**src/rtl/alu_muldiv_exec.sv**
```systemverilog
// Execute-stage ALU with an iterative signed mult/div engine.
// Single-cycle ops update Result/Zero; mult/div write Hi/Lo after WIDTH+2 cycles.
module alu_muldiv_exec #(
    parameter int WIDTH = 32
) (
    input  logic             clk,
    input  logic             reset,
    input  logic             start,
    input  logic [3:0]       ALU_Control,
    input  logic [WIDTH-1:0] A,
    input  logic [WIDTH-1:0] B,
    input  logic [4:0]       shamt,
    output logic [WIDTH-1:0] Result,
    output logic             Zero,
    output logic [WIDTH-1:0] Hi,
    output logic [WIDTH-1:0] Lo,
    output logic             busy,
    output logic             done
);
    localparam int CW = $clog2(WIDTH);

    localparam logic [3:0] OP_AND  = 4'b0000;
    localparam logic [3:0] OP_OR   = 4'b0001;
    localparam logic [3:0] OP_ADD  = 4'b0010;
    localparam logic [3:0] OP_XOR  = 4'b0100;
    localparam logic [3:0] OP_MULT = 4'b0101;
    localparam logic [3:0] OP_SUB  = 4'b0110;
    localparam logic [3:0] OP_SLT  = 4'b0111;
    localparam logic [3:0] OP_SLL  = 4'b1000;
    localparam logic [3:0] OP_SRL  = 4'b1001;
    localparam logic [3:0] OP_SRA  = 4'b1010;
    localparam logic [3:0] OP_DIV  = 4'b1011;
    localparam logic [3:0] OP_NOR  = 4'b1100;

    typedef enum logic [1:0] {IDLE, MUL, DIV, FIX} state_t;

    state_t state, state_nxt;

    logic [CW-1:0]    cnt;
    logic             op_div;
    logic             neg_q;
    logic             neg_r;
    logic             div0;
    logic [WIDTH-1:0] mb;
    logic [WIDTH-1:0] q;
    logic [WIDTH-1:0] rem;

    logic [WIDTH-1:0] alu;
    logic             is_mul;
    logic             is_div;
    logic             last;
    logic [WIDTH-1:0] abs_a;
    logic [WIDTH-1:0] abs_b;
    logic [WIDTH:0]   mul_sum;
    logic [WIDTH:0]   div_sh;
    logic [WIDTH+1:0] div_diff;
    logic [2*WIDTH-1:0] prod;
    logic [2*WIDTH-1:0] prod_fix;
    logic [WIDTH-1:0] q_fix;
    logic [WIDTH-1:0] r_fix;

    assign is_mul = (ALU_Control == OP_MULT);
    assign is_div = (ALU_Control == OP_DIV);
    assign last   = (cnt == CW'(WIDTH - 1));
    assign abs_a  = A[WIDTH-1] ? -A : A;
    assign abs_b  = B[WIDTH-1] ? -B : B;

    // One shift-add step: add multiplicand on multiplier LSB, shift pair right
    assign mul_sum = {1'b0, rem} + (q[0] ? {1'b0, mb} : '0);

    // One restoring-division step: shift next dividend bit in, trial subtract
    assign div_sh   = {rem, q[WIDTH-1]};
    assign div_diff = {1'b0, div_sh} - {2'b0, mb};

    // Sign correction applied in FIX; magnitude arithmetic covers MIN/-1
    assign prod     = {rem, q};
    assign prod_fix = neg_q ? -prod : prod;
    assign q_fix    = div0 ? '1 : (neg_q ? -q : q);
    assign r_fix    = neg_r ? -rem : rem;

    // Single-cycle ALU result for the current opcode
    always_comb begin
        alu = '0;
        case (ALU_Control)
            OP_AND:  alu = A & B;
            OP_OR:   alu = A | B;
            OP_ADD:  alu = A + B;
            OP_SUB:  alu = A - B;
            OP_XOR:  alu = A ^ B;
            OP_NOR:  alu = ~(A | B);
            OP_SLT:  alu = {{(WIDTH-1){1'b0}}, ($signed(A) < $signed(B))};
            OP_SLL:  alu = B << shamt;
            OP_SRL:  alu = B >> shamt;
            OP_SRA:  alu = WIDTH'($signed(B) >>> shamt);
            default: alu = '0;
        endcase
    end

    // State register
    always_ff @(posedge clk) begin
        if (reset) state <= IDLE;
        else       state <= state_nxt;
    end

    // Next-state logic
    always_comb begin
        state_nxt = state;
        case (state)
            IDLE: begin
                if (start && is_mul)      state_nxt = MUL;
                else if (start && is_div) state_nxt = DIV;
            end
            MUL:     if (last) state_nxt = FIX;
            DIV:     if (last) state_nxt = FIX;
            FIX:     state_nxt = IDLE;
            default: state_nxt = IDLE;
        endcase
    end

    // Datapath: operand latch, iteration, sign fix-up and result registers
    always_ff @(posedge clk) begin
        if (reset) begin
            Result <= '0;
            Zero   <= 1'b0;
            Hi     <= '0;
            Lo     <= '0;
            busy   <= 1'b0;
            done   <= 1'b0;
            cnt    <= '0;
            op_div <= 1'b0;
            neg_q  <= 1'b0;
            neg_r  <= 1'b0;
            div0   <= 1'b0;
            mb     <= '0;
            q      <= '0;
            rem    <= '0;
        end else begin
            done <= 1'b0;
            case (state)
                IDLE: begin
                    if (start && (is_mul || is_div)) begin
                        busy   <= 1'b1;
                        cnt    <= '0;
                        op_div <= is_div;
                        neg_q  <= A[WIDTH-1] ^ B[WIDTH-1];
                        neg_r  <= A[WIDTH-1];
                        div0   <= (B == '0);
                        mb     <= abs_b;
                        q      <= abs_a;
                        rem    <= '0;
                    end else if (start) begin
                        Result <= alu;
                        Zero   <= (alu == '0);
                        done   <= 1'b1;
                    end
                end
                MUL: begin
                    rem <= mul_sum[WIDTH:1];
                    q   <= {mul_sum[0], q[WIDTH-1:1]};
                    cnt <= cnt + CW'(1);
                end
                DIV: begin
                    if (!div_diff[WIDTH+1]) begin
                        rem <= div_diff[WIDTH-1:0];
                        q   <= {q[WIDTH-2:0], 1'b1};
                    end else begin
                        rem <= div_sh[WIDTH-1:0];
                        q   <= {q[WIDTH-2:0], 1'b0};
                    end
                    cnt <= cnt + CW'(1);
                end
                FIX: begin
                    if (op_div) begin
                        Lo <= q_fix;
                        Hi <= r_fix;
                    end else begin
                        Lo <= prod_fix[WIDTH-1:0];
                        Hi <= prod_fix[2*WIDTH-1:WIDTH];
                    end
                    busy <= 1'b0;
                    done <= 1'b1;
                end
                default: ;
            endcase
        end
    end
endmodule

```
**config.mk**
```make
export PLATFORM = asap7
export DESIGN_NAME = alu_muldiv_exec
export DESIGN_NICKNAME = d
export VERILOG_FILES = /design/src/rtl/alu_muldiv_exec.sv
export SDC_FILE = /design/constraint.sdc
export NUM_CORES = 1
export LEC_CHECK = 0
export ABC_AREA = 1
export BUFFER_PORTS_ARGS = -buffer_cell BUFx2_ASAP7_75t_R
export CAP_MARGIN = 0
export CORE_ASPECT_RATIO = 0.6
export CORE_MARGIN = 1
export CORE_UTILIZATION = 35
export CORNER = TC
export DETAILED_ROUTE_END_ITERATION = 6
export PLACE_DENSITY = 0.53
export SLEW_MARGIN = 10
export SYNTH_ARGS = -nofsm -noshare
export SYNTH_HDL_FRONTEND = slang
export SYNTH_SLANG_ARGS = --single-unit
```
**constraint.sdc**
```tcl
# times in ps, capacitances in fF
create_clock -name clk -period 555 [get_ports clk]
set_input_delay 27.75 -clock clk [delete_from_list [all_inputs] [get_ports clk]]
set_output_delay 27.75 -clock clk [all_outputs]
set_load 1 [all_outputs]
```
==> impl_results.md, run 1 <==
* Vias in the first global route at 33400
* WP data required at 624 ps
* Final Max Slew Viols at 0
* Worst path cell trace: INVx1 -> FAx1 -> FAx1 -> AOI21x1 -> INVx1 -> AOI21x1 -> OAI21x1 -> AOI21x1 -> OAI21x1 -> AOI21x1 -> BUFx3 -> AO21x1 -> AO21x1 -> AOI21x1
* Layout fillers at 6786
* Worst path most repeated cell: AOI21x1
* Distinct cell type count after synthesis at 49
* Congestion Overflow GR at 0
* FFs w/ async S/R, synth at 0%
* Fmax at 1.99 GHz
* Combinational power share at 66.9%
* Hold path cells at 3
* Mapped Area at 468 um^2
* Die width at 49.2 um
* Syn_area_per_cell at 0.105 um^2
* Clock network fraction of total power at 13.0%
* RSZ-0062 raised after global routing: false
* Worst Setup EP: rem[18]$_SDFFE_PP0P_
* Row count at 104
* Minimum clock period at 501 ps
* Power Total at 3820 uW
* Routed vias/inst at 8.71
* Final Non-Filler Cells at 4721
* Final Cycle Share at 90.3%
* Sw Share at 46.6%
* Hold_sp: reset
* Power per cell area at 7930 nW/um^2
* Syn Nets at 4528
* Placed insts at 4688
* HPWL reported at the end of detailed placement at 14100 um
* R2r setup slk at 54 ps
* Synth area leader: DFFHQNx1
* Final nets at 4534
* Stages on the worst setup path at 14
* Vias post-DR at 41100
* Reg2Reg Launch Point: rem[0]$_SDFFE_PP0P_
* Port buffer count at 174
* Crit Path Max Fanout at 30
* Clk slew on worst S/H paths at 17 ps
* Starting Density at 35.3%
* Seq pwr share at 20.1%
* Root Driver: BUFx16f
* Setup ws final at 53.7 ps
* GRT Total Usage at 13.1%
* Yosys reg bits at 206
* Die height at 30.3 um
* CORE AREA at 1330 um^2
* Max_cap viols at 0
* Maximum vdd drop at 3.47 mV
* Diode count at 0
* Most frequent cells in the layout: 559 x INVx1, 475 x NOR2x1, 439 x AO21x1, 414 x NAND2x1, 402 x AOI21x1
* Seq/Total Area, Yosys at 12.8%
* Synth top area share at 12.8%
* # IOs at 175
* 1st-pass router iterations at 4
* Final Hold Vio Count at 0
* Gate Count Post-Synth at 4446
* TritonCTS clock tree: done
* Psw at 1780 uW
* Crit path max-delay cell type: DFFHQNx1
* GP Congestion at 0.664
* H-tree levels at 1
* Clock Skew at 8.40 ps
* YS warnings at 1
* Status: completed
* Layout cell share with drive strength beyond 1 at 26.1%
* Clock sinks at 206
* Crit. End Element: flop
* Int Power at 2040 uW
* Setup violation total in the final timing report at 0
* CP arrival at 571 ps
* Worst r2r path cells at 14
* Area growth syn-to-layout at 2.93%
* Commonest non-fill, non-tap cell in the layout: INVx1
* CP Buf/Inv Count at 3
* Hold Crit Class: in2reg
* Global-route wire length before repair at 23300 um
* FF-to-FF End: rem[18]$_SDFFE_PP0P_
* Die Area at 1490 um^2
* CP delay by family, top: compound AO/OA/AOI/OAI gates
* Clk buf depth at 3
* Post-Route WL at 16900 um
* Max_slew headroom at 14.6%
* Pre-CTS setup slack at 59.7 ps
* Ys flop type: DFFHQNx1
* Max incr delay on CP at 68 ps
* DRC viols at 0
* Crit path launch: rem[0]$_SDFFE_PP0P_
* WS Path Type: reg2reg
* 1st-iter DRT viols at 655
* Routed len/inst at 3.58 um
* Worst Max-Slew Pin Slew at 273 ps
* Largest net degree at the start of global routing at 70
* Antenna-violating nets left at 0
* Synth top area cells: DFFHQNx1 13%, AOI21x1 10%, OAI21x1 9.8%, NOR2x1 8.9%, AO21x1 8.2%
* Lkg Pwr at 0.408 uW
* Setup TNS at 0 ps
* CTS buffer count at 15
* CP startpoint kind: flop
* Worst-Skew Late Latency at 81 ps
## final cells by class
type / instances / area, um^2 / area share [%]
sequential: 206 / 60.1 / 12.5
clock buffer: 20 / 7.48 / 1.55
multi-input combinational: 3384 / 359 / 74.5
clock inverter: 5 / 0.802 / 0.166
tap: 261 / 7.61 / 1.58
timing repair buffer: 256 / 20.7 / 4.29
inverter: 589 / 26.3 / 5.46
## Yosys cell counts (all sizes together) (15+ instances only)
library cell and instances:
AND2 248, AOI21 402, XNOR2 68, AOI22 22, NOR2 502, NAND3 59
XOR2 152, NOR3 20, BUF 267, DFFHQN 206, OR2 15, AOI221 35
OAI21 395, AND4 18, AO221 17, OR3 68, AND3 112, OA21 295
NAND2 428, INV 589, AO21 439
## through the flow
step	cell area (um^2)	hold slack [ps]	utilization [%]
detailed placement	473	58.0	35.7
global placement	473	59.1	35.7
finish	482	10.1	36.4
CTS	482	0.0878	36.4
global route	482	5.65	36.4
floorplan	468	53.7	-
## sequential cells by signal, summed over array words and instances, names as in the netlist, 2 cells and up
register / cells
Hi: 32
Lo: 32
Result: 32
mb: 32
q: 32
rem: 32
cnt: 5
state: 2
## power by group through the flow
stage / combinational, uW / clock, uW / sequential, uW
floorplan: 2210 / 0 / 714
global placement: 2530 / 0 / 782
detailed placement: 2520 / 0 / 782
CTS: 2530 / 498 / 766
global route: 2650 / 513 / 774
finish: 2560 / 496 / 769
## worst min-delay path by stage
stage                        endpoint  slack [ps]
4_1_cts          rem[24]$_SDFFE_PP0P_        0.09
3_5_place_dp   Result[7]$_SDFFE_PP0P_          58
5_1_grt            q[27]$_SDFFE_PP0P_           6
6_report         rem[24]$_SDFFE_PP0P_          10
3_3_place_gp   Result[7]$_SDFFE_PP0P_          59
2_1_floorplan      q[29]$_SDFFE_PP0P_          54
## timing repair
| item | CTS | global route |
|---|---|---|
| hold buffers | 8 | 0 |
| gates resized for setup | 0 | 0 |
| setup buffers | 0 | 0 |
| hold endpoints to repair | 7 | 0 |
| setup endpoints to repair | 0 | 0 |
## tightest hold or removal path, cell delays in order
cell and delay (ps):
BUFx3 38, AO21x1 27, AOI21x1 8
## routing by layer
layer	vias up	GRT usage (%)	routed length (um)
M1	14700	-	-
M2	22700	33.8	6980
M3	3339	20.3	6380
M4	330	8.97	3180
M5	18	1.49	321
M6	0	0.343	53
M7	-	0	0
## cells by family (layout without fill, tap and decap cells)
group,Yosys count,count (layout),share of synthesized area [%]
XOR/XNOR,220,220,7.54
AND/OR/NAND/NOR,1494,1494,29.9
buffers and inverters,856,870,10.5
AO/OA/AOI/OAI,1658,1658,38.8
adder cells (fa/ha/maj),12,12,0.430
flip-flops,206,206,12.8
Power figures use the tool's default switching activity.
==> run 2, diff against run 1 <==
--- a/config.mk
+++ b/config.mk
@@ -5,7 +5,6 @@
 export SDC_FILE = /design/constraint.sdc
 export NUM_CORES = 1
 export LEC_CHECK = 0
-export ABC_AREA = 1
 export BUFFER_PORTS_ARGS = -buffer_cell BUFx2_ASAP7_75t_R
 export CAP_MARGIN = 0
 export CORE_ASPECT_RATIO = 0.6
==> constraint.sdc (replaced) <==
# times in ps, capacitances in fF
create_clock -name clk -period 555 [get_ports clk]
set_input_delay 27.75 -clock clk [delete_from_list [all_inputs] [get_ports clk]]
set_output_delay 27.75 -clock clk [all_outputs]
set_load 0.5 [all_outputs]
==> impl_results.md, run 2 <==
* R2r setup slk at -9 ps (was 54 ps)
* Mapped Area at 412 um^2 (was 468 um^2)
* Crit. End Element: flop (unchanged)
* Synth top area cells: DFFHQNx1 15%, XNOR2x2 11%, OA211x2 8.7%, AO21x1 6.5%, BUFx2 5.8% (was DFFHQNx1 13%, AOI21x1 10%, OAI21x1 9.8%, NOR2x1 8.9%, AO21x1 8.2%)
* Final Hold Vio Count at 0 (unchanged)
* Synth area leader: DFFHQNx1 (unchanged)
* RSZ-0062 raised after global routing: true (was false)
* Die width at 46.3 um (was 49.2 um)
* 1st-pass router iterations at 4 (unchanged)
* Register area at 60.1 um^2 (about the same)
* Most used routing layer: M2 (unchanged)
* H-tree levels at 1 (unchanged)
* FFs w/ async S/R, synth at 0% (unchanged)
* Main combinational cell family by area after synthesis: compound AO/OA/AOI/OAI gates (unchanged)
* WP data required at 624 ps (about the same)
* Hold Crit Class: in2reg (unchanged)
* XOR/XNOR share of the synthesized area at 13.3% (was 7.54%)
* Max incr delay on CP at 54 ps (was 68 ps)
* Worst Max-Slew Pin Slew at 229 ps (was 273 ps)
* TritonCTS clock tree: done (unchanged)
* Multi-input gate area at 316 um^2 (was 359 um^2)
* Post-Route WL at 15600 um (was 16900 um)
* Worst path cell trace: BUFx3 -> INVx2 -> FAx1 -> FAx1 -> MAJx2 -> OA211x2 -> OA211x2 -> AO32x1 -> OA21x2 -> OA21x2 -> BUFx6f -> AND5x1 -> OR4x1 -> OA21x2 -> OR3x1 (was INVx1 -> FAx1 -> FAx1 -> AOI21x1 -> INVx1 -> AOI21x1 -> OAI21x1 -> AOI21x1 -> OAI21x1 -> AOI21x1 -> BUFx3 -> AO21x1 -> AO21x1 -> AOI21x1)
* Power per cell area at 4860 nW/um^2 (was 7930 nW/um^2)
* Adder-Cell Fraction of Synth Area at 3.29% (was 0.430%)
* CTS buffer count at 14 (was 15)
* Failing checks: negative setup slack
* Most numerous cell in the Yosys netlist: BUFx2 (was INVx1)
* Yosys reg bits at 206 (unchanged)
* M4 GRT Util at 9.33% (was 8.97%)
* Port buffer count at 174 (unchanged)
* Starting Density at 35.2% (was 35.3%)
* Power Total at 2150 uW (was 3820 uW)
* Minimum clock period at 564 ps (was 501 ps)
* Layout fillers at 5860 (was 6786)
* Vias in the first global route at 30400 (was 33400)
* Final Cycle Share at 102% (was 90.3%)
* Ys flop type: DFFHQNx1 (unchanged)
* Diode count at 0 (unchanged)
* Root Driver: BUFx16f (unchanged)
* Fmax at 1.77 GHz (was 1.99 GHz)
* Vias post-DR at 38000 (was 41100)
* Clock Skew at 7.79 ps (was 8.40 ps)
* Setup violation total in the final timing report at 26 (was 0)
* Clk slew on worst S/H paths at 15 ps (was 17 ps)
* Commonest cells post-synth: 328 x BUFx2, 308 x AO21x1, 306 x OA211x2 (was 565 x INVx1, 475 x NOR2x1, 439 x AO21x1)
* Global-route wire length before repair at 21200 um (was 23300 um)
* Placed Area at 432 um^2 (was 473 um^2)
* Compound-Gate Fraction of Synth Area at 35.8% (was 38.8%)
* Worst path most repeated cell: OA21x2 (was AOI21x1)
* CORE AREA at 1170 um^2 (was 1330 um^2)
* # IOs at 175 (unchanged)
* Synth top area share at 14.6% (was 12.8%)
* 1st-iter DRT viols at 1074 (was 655)
* Clock sinks at 206 (unchanged)
* Crit Path Max Fanout at 6 (was 30)
* CP startpoint kind: flop (unchanged)
* Die Area at 1320 um^2 (was 1490 um^2)
* Routed vias/inst at 9.50 (was 8.71)
* Seq/Total Area, Yosys at 14.6% (was 12.8%)
* Simple-Gate Fraction of Synth Area at 24.1% (was 29.9%)
* Distinct cell type count after synthesis at 41 (was 49)
* Final Cell Area at 442 um^2 (was 482 um^2)
* Most frequent cells in the layout: 307 x AO21x1, 306 x OA211x2, 285 x INVx1, 281 x XNOR2x2, 252 x AND2x2 (was 559 x INVx1, 475 x NOR2x1, 439 x AO21x1, 414 x NAND2x1, 402 x AOI21x1)
* Commonest non-fill, non-tap cell in the layout: AO21x1 (was INVx1)
* Clk buf depth at 3 (unchanged)
* Lkg Pwr at 0.416 uW (was 0.408 uW)
* Final Max Slew Viols at 0 (unchanged)
* GP Congestion at 0.702 (was 0.664)
* Row count at 98 (was 104)
* GRT Total Usage at 13.3% (was 13.1%)
* Grt M2 use at 36.0% (was 33.8%)
* Crit path max-delay cell type: DFFHQNx1 (unchanged)
* Layout cell share with drive strength beyond 1 at 50.1% (was 26.1%)
* Final nets at 3828 (was 4534)
* Maximum vdd drop at 3.01 mV (was 3.47 mV)
* M3 GRT Util at 19.3% (was 20.3%)
* DRC viols at 0 (unchanged)
* HPWL reported at the end of detailed placement at 12600 um (was 14100 um)
* Worst-Skew Late Latency at 79 ps (was 81 ps)
* Syn Nets at 3701 (was 4528)
* WS Path Type: reg2reg (unchanged)
* Area growth syn-to-layout at 7.32% (was 2.93%)
* Syn_area_per_cell at 0.114 um^2 (was 0.105 um^2)
* Die height at 28.6 um (was 30.3 um)
* Gate Count Post-Synth at 3619 (was 4446)
* Largest net degree at the start of global routing at 81 (was 70)
* CP arrival at 633 ps (was 571 ps)
* Max_slew headroom at 28.5% (was 14.6%)
* Max_cap viols at 0 (unchanged)
* YS warnings at 1 (unchanged)
* Setup ws final at -9.26 ps (was 53.7 ps)
* Status: complete, but fails checks (was completed)
* Routed len/inst at 3.89 um (was 3.58 um)
* Antenna-violating nets left at 0 (unchanged)
* Congestion Overflow GR at 0 (unchanged)
* CTS hold repair buffers at 0 (was 8)
## run 2: logic make-up after synthesis
group	count (synthesis)
simple gates	1098
buf+inv	619
xor+xnor	342
flops	206
compound gates	1254
fa+ha+maj	100
## run 2: through the flow
step | util, % | hold WS [ps] | TNS, ps | setup slack (ps) | instances
6_report | 37.8 | 14.1 | -156 | -9.26 | 4000
5_1_grt | 37.8 | 8.25 | -486 | -20.7 | 4000
4_1_cts | 37.6 | 6.98 | 0 | 3.01 | 3988
3_5_place_dp | 36.9 | 59.0 | -5.48 | -4.21 | 3964
3_3_place_gp | 36.9 | 59.5 | 0 | 0.357 | 3964
2_1_floorplan | - | 56.0 | -1059 | -111 | 3619
## run 2: critical path, delay by kind of cell (launching register included)
family	cells	cell delay [ps]
adder cells (fa/ha/maj)	3	124
buffers and inverters	3	75
AND/OR/NAND/NOR	3	90
flip-flops	1	54
AO/OA/AOI/OAI	6	212
## run 2: per-layer routing
| metal | part of all wire (%) | routed length (um) |
|---|---|---|
| M7 | 0 | 0 |
| M6 | 0.31 | 48 |
| M5 | 2.1 | 320 |
| M4 | 20 | 3060 |
| M3 | 36 | 5560 |
| M2 | 42 | 6580 |
## run 2: path summary, 6_finish.rpt
| kind | from | cells past startpoint | end |
|---|---|---|---|
| worst max register to register | rem[0]$_SDFFE_PP0P_ | 15 | rem[29]$_SDFFE_PP0P_ |
| worst max-delay path | rem[0]$_SDFFE_PP0P_ | 15 | rem[29]$_SDFFE_PP0P_ |
| worst min register to register | Result[2]$_SDFFE_PP0P_ | 1 | Result[2]$_SDFFE_PP0P_ |
| worst min-delay path | start | 3 | state[1]$_SDFFE_PP0P_ |
## run 2: layout make-up
type | count | share of cell area [%]
Multi-Input combinational cell | 2794 | 71.5
Sequential cell | 206 | 13.6
Timing Repair Buffer | 439 | 8.64
Inverter | 291 | 2.91
Tap cell | 246 | 1.62
Clock buffer | 20 | 1.62
Clock inverter | 4 | 0.138
## run 2: report_power, final
group	internal (uW)	total, uW	switching (uW)
Clock	292	477	184
Combinational	587	1160	574
Sequential	477	512	35.0
Total	1360	2150	794
## run 2: timing repair
item / CTS / global route
pin swaps: 1 / 23
gates resized for setup: 0 / 29
cloned: 0 / 3
endpoints found under the setup margin: 2 / 27
setup buffers: 0 / 9
